`config.mk`:
```
export PLATFORM = ihp-sg13g2
export DESIGN_NAME = mdu_issue_scheduler_flat
export DESIGN_NICKNAME = d
export VERILOG_FILES = /design/src/rtl/mdu_issue_scheduler_if.sv /design/src/rtl/mdu_issue_scheduler.sv /design/src/flat_wrapper.sv
export SDC_FILE = /design/constraint.sdc
export NUM_CORES = 1
export LEC_CHECK = 0
export ABC_AREA = 0
export BUFFER_PORTS_ARGS = -buffer_cell sg13g2_buf_2
export CAP_MARGIN = 20
export CELL_PAD_IN_SITES_DETAIL_PLACEMENT = 2
export CELL_PAD_IN_SITES_GLOBAL_PLACEMENT = 2
export CORE_AREA = 20 20 83 86
export DETAILED_ROUTE_END_ITERATION = 12
export DIE_AREA = 0 0 103 106
export PLACE_DENSITY = 0.61
export SETUP_SLACK_MARGIN = 0.15
export SYNTH_ARGS = -nofsm -noshare
export SYNTH_HDL_FRONTEND = slang
export SYNTH_SLANG_ARGS = --single-unit
export TNS_END_PERCENT = 10
```
`constraint.sdc`:
```
create_clock -name clock -period 1.9 [get_ports clock]
set_clock_uncertainty 0.1 [all_clocks]
set_input_delay 0.57 -clock clock [delete_from_list [all_inputs] [get_ports clock]]
set_output_delay 0.57 -clock clock [all_outputs]
set_load 0.05 [all_outputs]
```
`src/rtl/mdu_issue_scheduler_if.sv`:
```
// Shared MDU types and the execute-stage <-> issue-scheduler interface.
// Handshake: mdu_issue is a single-cycle start strobe; stall_request holds E until busy clears.
package mdu_issue_scheduler_pkg;
  typedef enum logic [3:0] {
    MDU_NONE,
    MDU_MFHI,
    MDU_MFLO,
    MDU_MTHI,
    MDU_MTLO,
    MDU_START_SIGNED_MUL,
    MDU_START_UNSIGNED_MUL,
    MDU_START_SIGNED_DIV,
    MDU_START_UNSIGNED_DIV
  } mdu_operation_t;

  typedef enum logic [1:0] {
    IDLE,
    MUL_BUSY,
    DIV_BUSY
  } sched_state_t;
endpackage

interface mdu_issue_scheduler_if;
  import mdu_issue_scheduler_pkg::*;

  logic           valid;
  logic           advance;
  logic           mdu_use;
  logic           mdu_start;
  mdu_operation_t mdu_operation;
  logic           mdu_issue;
  logic           busy;
  logic           busy_is_div;
  logic           done;
  logic           stall_request;

  modport master (
    output valid, advance, mdu_use, mdu_start, mdu_operation,
    input  mdu_issue, busy, busy_is_div, done, stall_request
  );

  modport slave (
    input  valid, advance, mdu_use, mdu_start, mdu_operation,
    output mdu_issue, busy, busy_is_div, done, stall_request
  );
endinterface

```
`src/rtl/mdu_issue_scheduler.sv`:
```
// Issues one-shot starts to the multi-cycle MDU and stalls later MDU instructions
// while a multiply or divide is in flight; occupancy is tracked by a down-counter.
module mdu_issue_scheduler
  import mdu_issue_scheduler_pkg::*;
#(
  parameter int MUL_LATENCY = 5,
  parameter int DIV_LATENCY = 10,
  parameter int CNT_WIDTH   = 4
) (
  input  logic                 clock,
  input  logic                 reset,
  mdu_issue_scheduler_if.slave bus,
  output sched_state_t         state_dbg,
  output logic [CNT_WIDTH-1:0] cnt_dbg,
  output logic                 issued_dbg
);

  localparam logic [CNT_WIDTH-1:0] MUL_LOAD = CNT_WIDTH'(MUL_LATENCY - 1);
  localparam logic [CNT_WIDTH-1:0] DIV_LOAD = CNT_WIDTH'(DIV_LATENCY - 1);

  sched_state_t         state, state_next;
  logic [CNT_WIDTH-1:0] cnt, cnt_next;
  logic                 issued, issued_next;
  logic                 done_next;
  logic                 busy;
  logic                 issue;
  logic                 start_is_div;

  assign busy         = (state != IDLE);
  assign start_is_div = (bus.mdu_operation == MDU_START_SIGNED_DIV) ||
                        (bus.mdu_operation == MDU_START_UNSIGNED_DIV);

  // Gated by reset so nothing escapes while the block is held in reset.
  assign issue = reset & bus.valid & bus.mdu_start & ~busy & ~issued;

  assign bus.mdu_issue     = issue;
  assign bus.busy          = busy;
  assign bus.busy_is_div   = (state == DIV_BUSY);
  assign bus.stall_request = reset & bus.valid & bus.mdu_use & busy & ~issued;

  assign state_dbg  = state;
  assign cnt_dbg    = cnt;
  assign issued_dbg = issued;

  always_ff @(posedge clock or negedge reset) begin
    if (!reset) begin
      state    <= IDLE;
      cnt      <= '0;
      issued   <= 1'b0;
      bus.done <= 1'b0;
    end else begin
      state    <= state_next;
      cnt      <= cnt_next;
      issued   <= issued_next;
      bus.done <= done_next;
    end
  end

  always_comb begin
    state_next  = state;
    cnt_next    = cnt;
    done_next   = 1'b0;
    issued_next = issued;

    // issued remembers that the instruction still sitting in E already started the MDU.
    if (bus.advance) begin
      issued_next = 1'b0;
    end else if (issue) begin
      issued_next = 1'b1;
    end

    case (state)
      IDLE: begin
        if (issue) begin
          if (start_is_div) begin
            state_next = DIV_BUSY;
            cnt_next   = DIV_LOAD;
          end else begin
            state_next = MUL_BUSY;
            cnt_next   = MUL_LOAD;
          end
        end
      end
      MUL_BUSY, DIV_BUSY: begin
        if (cnt == '0) begin
          state_next = IDLE;
          done_next  = 1'b1;
        end else begin
          cnt_next = cnt - CNT_WIDTH'(1);
        end
      end
      default: begin
        state_next = IDLE;
        cnt_next   = '0;
      end
    endcase
  end

endmodule

```
`src/flat_wrapper.sv`:
```
// flat-port wrapper written by rule: the top's interface ports become plain ports
module mdu_issue_scheduler_flat import mdu_issue_scheduler_pkg::*;
#(
  parameter int MUL_LATENCY = 5,
  parameter int DIV_LATENCY = 10,
  parameter int CNT_WIDTH   = 4
)
  (clock, reset, state_dbg, cnt_dbg, issued_dbg, bus_valid, bus_advance, bus_mdu_use, bus_mdu_start, bus_mdu_operation, bus_mdu_issue, bus_busy, bus_busy_is_div, bus_done, bus_stall_request);
  mdu_issue_scheduler_if bus_i ();
  input  logic clock;
  input  logic reset;
  output sched_state_t state_dbg;
  output logic [CNT_WIDTH-1:0] cnt_dbg;
  output logic issued_dbg;
  input wire logic [$bits(bus_i.valid)-1:0] bus_valid;
  input wire logic [$bits(bus_i.advance)-1:0] bus_advance;
  input wire logic [$bits(bus_i.mdu_use)-1:0] bus_mdu_use;
  input wire logic [$bits(bus_i.mdu_start)-1:0] bus_mdu_start;
  input wire logic [$bits(bus_i.mdu_operation)-1:0] bus_mdu_operation;
  output wire logic [$bits(bus_i.mdu_issue)-1:0] bus_mdu_issue;
  output wire logic [$bits(bus_i.busy)-1:0] bus_busy;
  output wire logic [$bits(bus_i.busy_is_div)-1:0] bus_busy_is_div;
  output wire logic [$bits(bus_i.done)-1:0] bus_done;
  output wire logic [$bits(bus_i.stall_request)-1:0] bus_stall_request;
  assign bus_i.valid = bus_valid;
  assign bus_i.advance = bus_advance;
  assign bus_i.mdu_use = bus_mdu_use;
  assign bus_i.mdu_start = bus_mdu_start;
  assign bus_i.mdu_operation = bus_mdu_operation;
  assign bus_mdu_issue = bus_i.mdu_issue;
  assign bus_busy = bus_i.busy;
  assign bus_busy_is_div = bus_i.busy_is_div;
  assign bus_done = bus_i.done;
  assign bus_stall_request = bus_i.stall_request;
  mdu_issue_scheduler #(.MUL_LATENCY(MUL_LATENCY), .DIV_LATENCY(DIV_LATENCY), .CNT_WIDTH(CNT_WIDTH)) u_core (.clock(clock), .reset(reset), .bus(bus_i), .state_dbg(state_dbg), .cnt_dbg(cnt_dbg), .issued_dbg(issued_dbg));
endmodule
```
# After elaboration in Yosys (flattened, before gate mapping)
# Index checks and enable logic that the tools add are counted.
# word_totals
register_bits	8
latchBits	0
mem_bits_rw	0
mem_bits_ro	0
input_bits	10
output_inout_bits	12
elab_cells	41
mem_count	0
# classes
add_sub_neg	1
n_mul	0
div_mod_pow	0
n_lt_le_gt_ge	0
eq_ne	7
shift	0
mux	12
bitwise_logic	9
n_reduce_logical	8
# ops
op	count
2-to-1 mux 4 bit	3
one-hot mux 4 bit (2 select lines)	1
AND 1 bit	7
2-to-1 mux 2 bit	3
equality test 4 x 3 -> 1 bit, second input constant	1
equality test 4 bit, second input constant	1
logical NOT 4 bit	1
2-to-1 mux 1 bit	4
inequality test 2 bit, second input constant	2
one-hot mux 2 bit (2 select lines)	1
AND reduction 2 bit	2
nonzero test 2 bit	2
subtractor 4 x 1 -> 4 bit, second input constant	1
equality test 2 x 1 -> 1 bit, second input constant	1
equality test 2 bit, second input constant	1
logical NOT 2 bit	1
inequality test 2 x 1 -> 1 bit, second input constant	1
NOT 1 bit	2
OR reduction 2 bit	1
logical OR 1 bit	1

# Depth between registers and ports, before layout
# Gate-level depths: netlist of the first run.
# depth
ltp_word	6
mapped_depth	5
mapped_depth_nobuf	4

# Worst setup path after synthesis of the first run
# Ideal clock, no wire load.
# synth_timing
kind	input to output
from	input port reset
to	output port bus_mdu_issue
t_arrival_ns	1.197
t_required_ns	1.230
setup_slack_ns	0.033
stages	3
path_buffers	0
path_cell_list	nor2b_2 -> nand3_1 -> nor2_1
# synth_via
elab_chain_len	4
# synth_rtl
item	line_no	text
start: declaration	flat_wrapper.sv:11	input logic reset;
AND 1 bit (4 in series)	mdu_issue_scheduler.sv:34	assign issue = reset & bus.valid & bus.mdu_start & ~busy & ~issued;
end: declaration	flat_wrapper.sv:20	output wire logic [$bits(bus_i.mdu_issue)-1:0] bus_mdu_issue;
# Every way passes these cells.

# Worst setup path in the final report of the first run
# layout_timing
from	input port reset
to	output port bus_stall_request
# layout_via
elab_chain_len	4
# layout_rtl
item	line_no	text
AND 1 bit (4 in series)	mdu_issue_scheduler.sv:39	assign bus.stall_request = reset & bus.valid & bus.mdu_use & busy & ~issued;
end: declaration	flat_wrapper.sv:24	output wire logic [$bits(bus_i.stall_request)-1:0] bus_stall_request;
# Every way passes these cells.

==> results of run 1 <==
## Yosys cell counts, drive strengths merged, types with 2 or more instances
cell type,instances
a21oi,9
and2,2
dfrbpq,8
inv,4
nand2,3
nand3,4
nor2,7
nor2b,4
nor3,2
o21ai,4
or3,2
## sequential cells by signal (all words and copies together) (netlist names)
signal / cells
u_core.issued_dbg: 1
u_core.state_dbg: 2
u_core.bus.done: 1
u_core.cnt_dbg: 4
## cell usage in the layout, fill, tap and decap left out, types with 3 or more instances in the layout
cell type  instances
nand3_1            4
a21oi_1            8
buf_2             22
nor2_1             5
inv_1              4
buf_1              5
nand2_1            3
dfrbpq_1           8
nor2b_1            3
o21ai_1            4
## worst min path at each step
stage / endpoint / slack (ns) / from
after floorplan: u_core.issued_dbg / 0.32 / u_core.issued_dbg
after global placement: u_core.issued_dbg / 0.22 / u_core.issued_dbg
after detailed placement: u_core.issued_dbg / 0.21 / u_core.issued_dbg
after CTS: u_core.issued_dbg / 0.22 / u_core.issued_dbg
after global routing: u_core.issued_dbg / 0.25 / u_core.issued_dbg
final: u_core.issued_dbg / 0.21 / u_core.issued_dbg
## timing repair
action                                  4_1_cts  5_1_grt
gates resized for setup                       1        2
setup buffers                                 0        1
cloned                                        0        0
endpoints found under the setup margin        1        2
pin swaps                                     0        1
## worst max-delay path: cells and delay by family
kind,cells,cell delay [ns]
buffers and inverters,2,0.19
and+or+nand+nor,2,0.29
## where the power goes
part	switching [mW]	total, mW	internal, mW
combinational	0.219	0.323	0.104
sequential	0.0319	0.326	0.294
clock	0.0368	0.0682	0.0312
total	0.287	0.717	0.430
## cells by family after synthesis
group	after synthesis
flip-flops	8
AO/OA/AOI/OAI	15
buffers and inverters	5
XOR/XNOR	1
AND/OR/NAND/NOR	28
multiplexers	1
## per-layer routing
metal   global-route usage [%]  part of all wire, %  vias to the layer above
Metal1                       -                    -                      265
Metal5                       0                    0                        -
Metal2                    8.18                   56                      213
Metal3                    4.87                   43                        2
Metal4                       0                 0.60                        0
## cell type report
type | instances | area (um2)
clock buffer | 3 | 27.2
fill | 293 | 2640
inverter | 4 | 21.8
multi-input combinational | 45 | 446
sequential | 8 | 392
timing repair buffer | 26 | 247
==> run metrics, run 1 <==
register area share after synthesis=between 40 and 50%; post-synthesis cell count=just under 60; vias in the first global route=about 540; fin crit share=90.6%; pre-CTS setup slack=approximately 0.14 ns; FMAX=between 0.5 and 0.6 GHz; hpwl dp=~1900 um; Final Max Slew Viols=0; Final Power=between 700 and 800 uW; GRT overflow=0; H-tree lvl count=1; die area=roughly 0.011 mm2; row count=16; TritonCTS clock tree=built; core area=0.00377 mm2; total clock sinks=8; Routed Antenna Nets=0; CP Launch Type=primary input; largest family of logic cells by synthesized area=simple AND/OR/NAND/NOR gates; Layout Cells excl Fill=86; Metal3 Routed Length=about 1000 um; Leakage=roughly 160 nW; ranking of synthesized cells by area=dfrbpq_1, a21oi_1, nor2_1; DRC=0; placer congestion estimate=0.522; Clk pin slew, worst setup/hold paths=0.05 ns; Clk Latency, worst-skew pair=about 0.15 ns; Die Height=around 110 um; WL Metal2=between 1000 and 1500 um; worst relative slew slack=around 90%; DP Area=roughly 0.0011 mm2; clock buffer depth=2; Metal4 WL=~14 um; cell area after layout=between 0.001 and 0.0015 mm2; routed length per placed instance=roughly 27 um; I/O Pins=22; Least-Margin Pin Slew=about 0.24 ns; Cell variety after synth=23; Data required, critical path=roughly 1.2 ns; CP arrival=between 1 and 1.5 ns; Crit Path Class=in -> out; Reg2Reg Capture Point=u_core.cnt_dbg[2]; nets@finish=98; post-synthesis compound-gate area fraction=around 17%; Crit Path Max Fanout=3; port bufs=21; syn nets=68; Cell Area, Synth=871 um2; CTS Buf Count=3; FF-to-FF Start=u_core.state_dbg[0]; Worst path slowest cell=and4_1; diode count=0; CTS root buf=buf_2; Peak VDD IR=3440 uV; Worst Setup EP=bus_stall_request; via count=between 400 and 500; area delta synth->final=30.2%; share of layout cells above drive strength 1=between 30 and 40%; Ys Warns=1; xor/xnor cell area share of the yosys netlist=under 10%; Starting Density=23.1%; status=finished clean; iteration-0 DRC count of the detailed router=53; CP peak stage delay=between 0.15 and 0.2 ns; final wirelength=2330 um; Die X=about 100 um; largest net degree at the start of global routing=9; Vias/cell=between 5 and 6; TAP cells=0; PwrDens=approximately 630 mW/mm2; Setup crit end kind=output pin; #FFs+latches synth=8; Setup Viol. Count Final=0; TritonRoute pass-1 iters=2; setup slack after layout=0.179 ns; predominant post-synthesis flop cell=dfrbpq_1; fin util=a little under a third; Setup TNS=0 ns; CP Cell Sequence=buf_2, nor2b_2, and4_1, buf_4; initial antenna violation count=0; Synth area leader=dfrbpq_1; Total GRT Usage=approximately 3.1%; mux cell area share after synthesis=under 10%; post-synthesis simple-gate area fraction=30.2%; Hold-fix buffers, CTS=0; Worst Hold Path Cells=2; Fin. Hold Viols=0; max-fanout violation count=0; Hold Path Class=reg -> reg; Yosys top cell area share=45.0%; Syn Area/Cell=roughly 15 um2; FF-to-FF path depth=5; Critical Path Start=reset; Placed Cells=82; crit path time final=between 1.5 and 2 ns; RSZ-0062 raised after global routing=true; Min Hold Slack=0.214 ns; reg2reg setup slack=roughly 0.87 ns; Max-Cap Viols=0; first-pass GRT wire length=approximately 3600 um
Note: power is estimated with default switching activity, not from simulation.
==> run 2, diff against run 1 <==
BUFFER_PORTS_ARGS = unset   (was -buffer_cell sg13g2_buf_2)
DONT_BUFFER_PORTS = 1   (was unset)
PLACE_DENSITY = 0.5   (was 0.61)
clock period = 2.2 ns   (was 1.9 ns; I/O delays follow)
==> run 2 against run 1 <==
Effect of this change: register-to-register slack better by 0.03 ns; final area shrank 19%; clock power shrank 16%; worst hold slack better by 0.072 ns.
==> run metrics, run 2 (same netlist as run 1, synthesis figures left out) <==
CTS resizes=0 (was 1); CP peak stage delay=0.46 ns (was 0.17 ns); iteration-0 DRC count of the detailed router=23 (was 53); Die Height=106 um (unchanged); RSZ-0062 raised after global routing=false (was true); first-pass GRT wire length=3280 um (was 3640 um); Data required, critical path=1.44 ns (was 1.23 ns); area delta synth->final=5.00% (was 30.2%); Clk pin slew, worst setup/hold paths=0.05 ns (about the same); Total GRT Usage=2.88% (was 3.14%); Setup crit end kind=output pin (unchanged); I/O Pins=22 (unchanged); fin crit share=a little under nine tenths; Cell Int Power=339 uW (was 430 uW); Clk pwr share=10.0% (was 9.5%); CTS Buf Count=3 (unchanged); Crit Path Class=reg -> out (was in -> out); diode count=0 (unchanged); Starting Density=23.1% (unchanged); Leakage=178 nW (was 163 nW); DRC=0 (unchanged); crit path buf inv count=1 (was 2); Fin. Hold Viols=0 (unchanged); nets@finish=76 (was 98); status=finished clean (unchanged); TritonRoute pass-1 iters=2 (unchanged); Min Hold Slack=0.286 ns (was 0.214 ns); commonest cells after routing, fill and taps aside=a21oi_1, dfrbpq_1, nor2_1 (was buf_2, a21oi_1, dfrbpq_1); Max-Cap Viols=0 (unchanged); total clock sinks=8 (unchanged); TritonCTS clock tree=built (unchanged); core area=0.00377 mm2 (unchanged); sequential share of power=58.5% (was 45.5%); share of layout cells above drive strength 1=10.9% (was 32.6%); family with the most delay on the worst path=simple AND/OR/NAND/NOR gates (unchanged); max-fanout violation count=0 (unchanged); hpwl dp=1780 um (was 1870 um); Net Sw Power=234 uW (was 287 uW); final wirelength=2110 um (was 2330 um); Setup TNS=0 ns (unchanged); via count=406 (was 480); Setup Viol. Count Final=0 (unchanged); GRT overflow=0 (unchanged); Routed Antenna Nets=0 (unchanged); CP Cell Sequence=buf_1, nor2b_1 (was buf_2, nor2b_2, and4_1, buf_4); vias in the first global route=451 (was 539); TAP cells=0 (unchanged); Hold Path Class=reg -> reg (unchanged); Least-Margin Pin Slew=0.439 ns (was 0.240 ns); Largest register FFs=4 (unchanged); CTS root buf=buf_2 (unchanged); routed length per placed instance=33.0 um (was 27.0 um); largest net degree at the start of global routing=10 (was 9); worst relative slew slack=82.5% (was 90.4%); crit path time final=between 1.5 and 2 ns; Clk Latency, worst-skew pair=0.15 ns (about the same); fin util=24.2% (was 30.0%); filler instances=284 (was 293); Crit Path Max Fanout=8 (was 3); PwrDens=627 mW/mm2 (was 632 mW/mm2); FMAX=0.534 GHz; Final Power=573 uW (was 717 uW); Hold-fix buffers, CTS=0 (unchanged); cell area after layout=914 um2 (was 0.00113 mm2); Logic pwr share=31.5% (was 45.0%); Vias/cell=6.34 (was 5.58); Worst path slowest cell=nor2b_1 (was and4_1); Final Max Slew Viols=0 (unchanged); placer congestion estimate=0.529 (was 0.522); Peak VDD IR=2600 uV (was 3440 uV); clock buffer depth=2 (unchanged); Die X=103 um (unchanged); port bufs=0 (was 21); initial antenna violation count=0 (unchanged); H-tree lvl count=1 (unchanged); CP Launch Type=register (was primary input); row count=16 (unchanged); Sw Ratio=40.8% (was 40.1%); die area=0.0109 mm2 (unchanged); CP arrival=1.11 ns (was 1.05 ns); DP Area=880 um2 (was 0.00108 mm2)
## run 2: changes by cell type in the layout (fill, tap and decap cells not counted)
| cell | change |
|---|---|
| nor2_1 | +1 |
| buf_4 | -1 |
| buf_8 | -1 |
| buf_2 | -18 |
| nor2_2 | -1 |
| buf_1 | -2 |
## run 2: worst reg2reg max path: stages, from the launching register on
cell	delay [ns]
dfrbpq_1	0.21
buf_1	0.32
xnor2_1	0.30
a21oi_1	0.10
a21oi_1	0.09
a21oi_1	0.07
## run 2: what timing repair did
item / CTS / global route
setup buffers: 0 / 1
endpoints found under the hold margin: 0 / 0
setup endpoints to repair: 0 / 1
## run 2: path summary, 6_finish.rpt
check / startpoint / endpoint / slack, ns / cells past startpoint
worst max-delay path: u_core.state_dbg[1] / bus_busy_is_div / 0.33 / 2
min in group asynchronous: reset / u_core.state_dbg[1] / 0.50 / 0
max in group asynchronous: reset / u_core.bus.done / 1.47 / 0
worst min-delay path: u_core.state_dbg[1] / u_core.cnt_dbg[2] / 0.29 / 3
worst max register to register: u_core.state_dbg[0] / u_core.cnt_dbg[2] / 0.90 / 5
worst min register to register: u_core.state_dbg[1] / u_core.cnt_dbg[2] / 0.29 / 3
## run 2: per-layer routing
layer	vias to the layer above	wire, um	global-route usage (%)
Metal5	-	0	0
Metal4	0	21	0
Metal3	2	1090	5.20
Metal2	185	996	6.48
Metal1	219	-	-
## run 2: area by class of cell
| type | instances | area (um2) | share of cell area, % |
|---|---|---|---|
| flip-flops and latches | 8 | 392 | 42.9 |
| repair buffers | 4 | 30.8 | 3.37 |
| inverters | 4 | 21.8 | 2.38 |
| multi-input cells | 45 | 443 | 48.4 |
| clock buffers | 3 | 27.2 | 2.98 |
## run 2: per-stage QoR
stage,std cells,worst slack [ns]
after CTS,63,0.196
after detailed placement,60,0.195
after global placement,60,0.248
after floorplan,58,0.153
final,64,0.326
after global routing,64,0.248
## run 2: power by group through the flow
stage	Clock (mW)	Sequential [mW]	Combinational, mW
floorplan	0	0.343	0.138
global placement	0	0.342	0.184
detailed placement	0	0.342	0.185
CTS	0.0600	0.339	0.185
global route	0.0661	0.341	0.206
finish	0.0575	0.335	0.180
==> run 3, diff against run 2 <==
CTS_BUF_LIST = sg13g2_buf_16   (was unset)
==> run 3 against run 2 <==
Effect of this change: die area unchanged; clock power rose to 4.4 times the previous value; non-clock buffer count unchanged; sequential share of layout area down 4.6 points; sequential cell count unchanged; clock-buffer cell count unchanged; register-to-register slack worse by 0.03 ns; critical path type is now in -> out; largest power group unchanged; highest routed layer unchanged.
==> run metrics, run 3 (same netlist as run 1, synthesis figures left out) <==
status=finished clean (unchanged); CTS resizes=0 (unchanged); placer congestion estimate=0.529 (unchanged); Max-Cap Viols=0 (unchanged); cell area after layout=0.00102 mm2 (was 914 um2); RSZ-0062 raised after global routing=false (unchanged); CTS Buf Count=3 (unchanged); crit path time final=1.87 ns (about the same); final wirelength=2170 um (was 2110 um); via count=407 (was 406); Least-Margin Pin Slew=0.439 ns (about the same); FF/Latch Area=392 um2 (unchanged); core area=0.00377 mm2 (unchanged); initial antenna violation count=0 (unchanged); iteration-0 DRC count of the detailed router=19 (was 23); Min Hold Slack=0.273 ns (was 0.286 ns); Placed Cells=60 (unchanged); clock buffer depth=2 (unchanged); DRC=0 (unchanged); hold_sp=u_core.state_dbg[1] (unchanged); share of layout cells above drive strength 1=10.9% (unchanged); Hold-fix buffers, CTS=0 (unchanged); Final Max Slew Viols=0 (unchanged); Fin. Hold Viols=0 (unchanged); total clock sinks=8 (unchanged); Critical Path Start=reset (was u_core.state_dbg[1]); hpwl dp=1780 um (unchanged); port bufs=0 (unchanged); Peak VDD IR=2190 uV (was 2600 uV); TritonCTS clock tree=built (unchanged); Layout Cells excl Fill=64 (unchanged); row count=16 (unchanged); Clk Latency, worst-skew pair=0.12 ns (was 0.15 ns); area delta synth->final=17.5% (was 5.00%); CP Launch Type=primary input (was register); Setup Viol. Count Final=0 (unchanged); PwrDens=752 mW/mm2 (was 627 mW/mm2); first-pass GRT wire length=3360 um (was 3280 um); Die X=103 um (unchanged); CTS root buf=buf_16 (was buf_2); diode count=0 (unchanged); filler instances=276 (was 284); Vias/cell=6.36 (was 6.34); routed length per placed instance=33.9 um (was 33.0 um); nets@finish=76 (unchanged); Data required, critical path=1.44 ns (about the same); FMAX=0.534 GHz (about the same); vias in the first global route=441 (was 451); Final Power=770 uW (was 573 uW); Routed Antenna Nets=0 (unchanged); TAP cells=0 (unchanged); Clk pin slew, worst setup/hold paths=0.02 ns (was 0.05 ns); worst relative slew slack=82.5% (about the same); largest net degree at the start of global routing=10 (unchanged); I/O Pins=22 (unchanged); Total GRT Usage=3.07% (was 2.88%); Starting Density=23.1% (unchanged); max-fanout violation count=0 (unchanged); FF-to-FF Start=u_core.state_dbg[0] (unchanged); Setup crit end kind=output pin (unchanged); Die Height=106 um (unchanged); Crit Path Max Fanout=9 (was 8); CP arrival=1.11 ns (about the same); Hold Path Class=reg -> reg (unchanged); DP Area=880 um2 (unchanged); Setup TNS=0 ns (unchanged); fin crit share=85.1% (was 85.2%); Largest register FFs=4 (unchanged); multi-input logic area=443 um2 (unchanged); GRT overflow=0 (unchanged); H-tree lvl count=1 (unchanged); Crit Path Class=in -> out (was reg -> out); Leakage=175 nW (was 178 nW); commonest cells after routing, fill and taps aside=a21oi_1, dfrbpq_1, nor2_1 (unchanged); die area=0.0109 mm2 (unchanged); TritonRoute pass-1 iters=2 (unchanged)
-- run 3: cell count changes in the layout (fill, tap and decap cells not counted) --
cell / delta
buf_16: +3
buf_2: -3
-- run 3: timing repair --
item	4_1_cts	5_1_grt
setup buffers	0	1
hold endpoints to repair	0	0
setup endpoints to repair	0	1
-- run 3: worst paths after layout --
path / to / slack, ns / depth (start not counted)
worst max-delay path: bus_mdu_issue / 0.33 / 4
worst min-delay path: u_core.cnt_dbg[2] / 0.27 / 3
worst max register to register: u_core.cnt_dbg[2] / 0.87 / 5
worst min register to register: u_core.cnt_dbg[2] / 0.27 / 3
max in group asynchronous: u_core.cnt_dbg[0] / 1.44 / 0
min in group asynchronous: u_core.issued_dbg / 0.54 / 0
-- run 3: critical path: stages --
cell and delay (ns):
nor2b_2 0.10, nand3_1 0.11, nor2_1 0.08, buf_2 0.16
-- run 3: cell type report --
type	count	share of cell area [%]
Sequential cell	8	38.3
Clock buffer	3	13.3
Inverter	4	2.13
Timing Repair Buffer	4	3.01
Multi-Input combinational cell	45	43.3
-- run 3: through the flow --
step	worst slack (ns)	utilization, %
after floorplan	0.153	-
after global placement	0.248	23.3
after detailed placement	0.195	23.3
after CTS	0.196	26.9
after global routing	0.274	27.1
final	0.327	27.1
-- run 3: routing by layer --
metal   track usage [%]  routed length, um  part of all wire (%)  up-vias
Metal5                0                  0                     0        -
Metal4                0                  3                  0.14        0
Metal3             5.37               1090                    50        2
Metal2             7.17               1070                    50      184
Metal1                -                  -                     -      221
-- run 3: report_power, final --
part	internal (mW)	switching (mW)
logic	0.0579	0.124
clock network	0.198	0.0525
registers	0.256	0.0811
total	0.512	0.257
